<file path="src/rtl/uart_tx_buffered.sv">
`default_nettype none
// ============================================================================
//  Module      : uart_tx_buffered
//  Description : 8N1 UART transmitter with a single-entry holding buffer
//                allowing gapless back-to-back frames on TXD.
//  Revision    : 1.0 - initial release
// ============================================================================
module uart_tx_buffered #(
    parameter int CLKS_PER_BIT = 27,
    parameter int STOP_BITS    = 1
) (
    input  logic       CLK,
    input  logic       RST,
    input  logic [7:0] tx_data,
    input  logic       tx_valid,
    output logic       tx_ready,
    output logic       TXD,
    output logic       busy
);

    localparam int                 c_CNT_W     = (CLKS_PER_BIT > 1) ? $clog2(CLKS_PER_BIT) : 1;
    localparam logic [c_CNT_W-1:0] c_CNT_MAX   = c_CNT_W'(CLKS_PER_BIT - 1);
    localparam logic [c_CNT_W-1:0] c_CNT_ONE   = c_CNT_W'(1);
    localparam logic [2:0]         c_STOP_LAST = 3'(STOP_BITS - 1);

    typedef enum logic [1:0] {
        S_IDLE  = 2'd0,
        S_START = 2'd1,
        S_DATA  = 2'd2,
        S_STOP  = 2'd3
    } state_t;

    state_t               r_state;
    state_t               w_state;
    logic [c_CNT_W-1:0]   r_cnt;
    logic [c_CNT_W-1:0]   w_cnt;
    logic [2:0]           r_bit_idx;
    logic [2:0]           w_bit_idx;
    logic [7:0]           r_shift;
    logic [7:0]           w_shift;
    logic [7:0]           r_buf;
    logic [7:0]           w_buf;
    logic                 r_buf_full;
    logic                 w_buf_full;
    logic                 r_txd;
    logic                 w_txd;
    logic                 w_load;
    logic                 w_accept;
    logic                 w_bit_end;

    assign w_bit_end = (r_cnt == c_CNT_MAX);
    assign w_accept  = tx_valid & ~r_buf_full;

    always_ff @(posedge CLK or posedge RST) begin
        if (RST) begin
            r_state    <= S_IDLE;
            r_cnt      <= '0;
            r_bit_idx  <= '0;
            r_shift    <= '0;
            r_buf      <= '0;
            r_buf_full <= 1'b0;
            r_txd      <= 1'b1;
        end else begin
            r_state    <= w_state;
            r_cnt      <= w_cnt;
            r_bit_idx  <= w_bit_idx;
            r_shift    <= w_shift;
            r_buf      <= w_buf;
            r_buf_full <= w_buf_full;
            r_txd      <= w_txd;
        end
    end

    always_comb begin
        w_state    = r_state;
        w_cnt      = r_cnt;
        w_bit_idx  = r_bit_idx;
        w_shift    = r_shift;
        w_buf      = r_buf;
        w_buf_full = r_buf_full;
        w_txd      = r_txd;
        w_load     = 1'b0;

        // The baud counter only runs while a frame is on the wire
        if (r_state == S_IDLE) begin
            w_cnt = '0;
        end else begin
            w_cnt = w_bit_end ? '0 : (r_cnt + c_CNT_ONE);
        end

        case (r_state)
            S_IDLE: begin
                w_txd = 1'b1;
                if (r_buf_full) begin
                    w_load  = 1'b1;
                    w_state = S_START;
                    w_txd   = 1'b0;
                end
            end
            S_START: begin
                if (w_bit_end) begin
                    w_state   = S_DATA;
                    w_bit_idx = '0;
                    w_txd     = r_shift[0];
                end
            end
            S_DATA: begin
                if (w_bit_end) begin
                    if (r_bit_idx == 3'd7) begin
                        w_state   = S_STOP;
                        w_bit_idx = '0;
                        w_txd     = 1'b1;
                    end else begin
                        w_bit_idx = r_bit_idx + 3'd1;
                        w_shift   = {1'b0, r_shift[7:1]};
                        w_txd     = r_shift[1];
                    end
                end
            end
            S_STOP: begin
                w_txd = 1'b1;
                if (w_bit_end) begin
                    if (r_bit_idx == c_STOP_LAST) begin
                        w_bit_idx = '0;
                        // A waiting byte starts immediately: no idle gap
                        if (r_buf_full) begin
                            w_load  = 1'b1;
                            w_state = S_START;
                            w_txd   = 1'b0;
                        end else begin
                            w_state = S_IDLE;
                        end
                    end else begin
                        w_bit_idx = r_bit_idx + 3'd1;
                    end
                end
            end
            default: begin
                w_state = S_IDLE;
                w_txd   = 1'b1;
            end
        endcase

        // Load only happens with a full buffer and accept only with an empty one
        if (w_load) begin
            w_shift    = r_buf;
            w_buf_full = 1'b0;
        end else if (w_accept) begin
            w_buf      = tx_data;
            w_buf_full = 1'b1;
        end
    end

    assign tx_ready = ~r_buf_full;
    assign TXD      = r_txd;
    assign busy     = (r_state != S_IDLE) | r_buf_full;

endmodule
`default_nettype wire

</file>
<file path="config.mk">
export PLATFORM = asap7
export DESIGN_NAME = uart_tx_buffered
export DESIGN_NICKNAME = d
export VERILOG_FILES = /design/src/rtl/uart_tx_buffered.sv
export SDC_FILE = /design/constraint.sdc
export NUM_CORES = 1
export LEC_CHECK = 0
export BUFFER_PORTS_ARGS = -buffer_cell BUFx4_ASAP7_75t_R
export CAP_MARGIN = 0
export CORE_MARGIN = 1
export CORE_UTILIZATION = 60
export CORNER = WC
export DETAILED_ROUTE_END_ITERATION = 12
export PLACE_DENSITY = 0.89
export SYNTH_ARGS = -nofsm -noshare
export SYNTH_HDL_FRONTEND = slang
export SYNTH_SLANG_ARGS = --single-unit
</file>
<file path="constraint.sdc">
# times in ps, capacitances in fF
create_clock -name CLK -period 865 [get_ports CLK]
set_clock_uncertainty 15 [all_clocks]
set_input_delay 43.25 -clock CLK [delete_from_list [all_inputs] [get_ports CLK]]
set_output_delay 43.25 -clock CLK [all_outputs]
set_load 1 [all_outputs]
</file>
==> flow_summary_export.csv <==
group,metric,value,unit
yosys,yosysWarnings,1,
place,place_area,25.1,um2
layout,final_area,26.0,um2
setup_path,worstPathArrival,563,ps
yosys,yosysUniqueCellTypes,34,
detailed_routing,vias_per_cell,6.05,
sta,fin_crit_sh,61.5,%
yosys,synth-seq-cells,28,
sta,grt_setup_unrepaired,"no",
clock_tree,clk_latency,77,ps
floorplan,rows,22,
setup_path,end_kind,"register",
power,p_leak,273,nW
grt,grtUsagem3,13.7,%
yosys,synth_seq_area_share,48.1,%
clock_tree,root_buffer,"BUFx2",
place,gp_congestion,0.473,
sta,fmax,1880,MHz
clock_tree,cts_buffers,3,
power,peakVddDrop,0.797,mV
place,hpwlAfterDp,249,um
yosys,synth_cells,147,
clock_tree,clkTransAtPathRegs,71,ps
run,cap_viol_max_count,0,
min_path,min_path_cells,4,
grt,grt_pass1_vias,1424,
run_status,status,"complete, no violations",
floorplan,core_area,35.6,um2
detailed_routing,routedWlPerCell,1.40,um
clock_tree,cts_tree,"built",
setup_path,cp_max_fo,17,
grt,busiest_layer,"M2",
power,total_power,0.0435,mW
clock_tree,post-cts-setup-buffers,0,
detailed_routing,drt-initial-drc-count,30,
layout,diodes,0,
sta,final_max_slew_viol_count,0,
sta,finalSetupTns,0,ps
min_path,hp-class,"input pin to register",
layout,layout-drive-gt1-share,27.3,%
floorplan,die_area,65.0,um2
clock_tree,htree_levels,1,
clock_tree,cts_sinks,28,
detailed_routing,drc,0,
yosys,synth_area,22.1,um2
sta,maxSlewHeadroom,28.6,%
clock_tree,clk_path_buf_depth,2,
setup_path,required,896,ps
grt,grt_pass1_wl,589,um
floorplan,die_w,8.07,um
layout,nets,206,
setup_path,startpoint_type,"register",
grt,use_m4,2.08,%
grt,m2_usage,15.2,%
layout,final_cell_mix,"28 x DFFASRHQNx1, 28 x TIEHIx1, 20 x INVx1, 14 x OA21x2, 14 x AND3x1",
floorplan,die_h,8.07,um
grt,grt_max_degree,29,
setup_path,rr_worst_depth,5,
floorplan,start_util,62.0,%
detailed_routing,first_pass_iters,2,
sta,worstMarginPinSlew,229,ps
floorplan,ios,14,
grt,grtUsageTotal,6.74,%
sta,finalSetupViolCount,0,
layout,area_delta_synth_final,17.9,%
grt,overflow,0,
yosys,syn_area_per_cell,0.150,um2
setup_path,criticalPathCategory,"register to register",
sta,min_period,532,ps
detailed_routing,wl,334,um
detailed_routing,antenna_left,0,
sta,whs,5.18,ps
detailed_routing,vias,1439,
place,portBuffers,13,
sta,hold_viol,0,
power,p_per_area,1670,nW/um2
[area by class of cell]
class	count	area (um2)
sequential	28	10.6
multi-input combinational	90	9.62
fill	191	9.58
timing repair buffer	23	2.06
tap	44	1.28
tie	28	1.22
inverter	21	0.933
clock buffer	3	0.219
clock inverter	1	0.0729
[logic make-up after synthesis]
group,Yosys count,synth area share [%]
DFF,28,48.1
xor gates and xnor gates,2,1.45
buffers and inverters,28,8.12
other,1,0.198
and+or+nand+nor,44,18.7
AOI/OAI and AO/OA,44,23.4
[Yosys cell counts (all sizes together)]
cell / instances / area, um2
DFFASRHQN: 28 / 10.6
INV: 21 / 0.933
AND3: 15 / 1.33
OA21: 14 / 1.43
NAND2: 13 / 1.20
AO21: 9 / 0.787
AOI211: 7 / 1.22
BUF: 7 / 0.860
OAI21: 4 / 0.467
AND2: 3 / 0.262
AND4: 3 / 0.321
AO32: 3 / 0.350
AOI21: 3 / 0.350
OR3: 3 / 0.262
NOR2: 2 / 0.233
OR4: 2 / 0.204
XOR2: 2 / 0.321
AND5: 1 / 0.117
AO221: 1 / 0.146
AO22: 1 / 0.131
OA22: 1 / 0.146
OAI22: 1 / 0.146
OR2: 1 / 0.0875
OR5: 1 / 0.117
TIEHI: 1 / 0.0437
[sequential cells by signal, indices dropped and copies added, names as in the netlist]
name	flops
TXD	1
r_bit_idx	3
r_buf	8
r_buf_full	1
r_cnt	5
r_shift	8
r_state	2
[per-layer routing]
metal	vias up	wire, um
M1	573	-
M2	788	129
M3	70	168
M4	8	27
M5	0	8
M6	0	0
M7	-	0
[critical path, stage by stage (launching register included)]
cell and delay, ps:
DFFASRHQNx1 139, NOR2x2 31, AND4x2 93, AO32x1 144, AOI21x1 48, AOI21x1 26
[per-stage QoR]
stage	instances	util, %	worst slack [ps]
final	238	73.1	333
after global routing	238	73.1	319
after CTS	238	73.1	335
after detailed placement	225	70.4	343
after global placement	225	70.4	356
after floorplan	174	-	453
[worst paths after layout]
check	slack, ps	to	from
min	5	r_buf_full$_DFFE_PP0P_	tx_valid
max in group asynchronous	723	TXD$_DFFE_PP1P_	RST
min in group asynchronous	19	r_buf[1]$_DFFE_PP0P_	RST
max reg2reg	333	r_shift[7]$_DFFE_PP0P_	r_cnt[1]$_DFF_PP0_
max	333	r_shift[7]$_DFFE_PP0P_	r_cnt[1]$_DFF_PP0_
min reg2reg	70	r_shift[7]$_DFFE_PP0P_	r_buf[7]$_DFFE_PP0P_
[where the power goes]
part | internal [mW] | switching [mW]
combinational | 0.00281 | 0.00237
clock | 0.00326 | 0.00881
sequential | 0.0252 | 0.000750
total | 0.0313 | 0.0119
[timing repair]
| action | 4_1_cts | 5_1_grt |
|---|---|---|
| hold buffers | 9 | 0 |
| resized for setup | 0 | 0 |
| hold endpoints to repair | 9 | 0 |
Note: power is estimated with default switching activity, not from simulation.
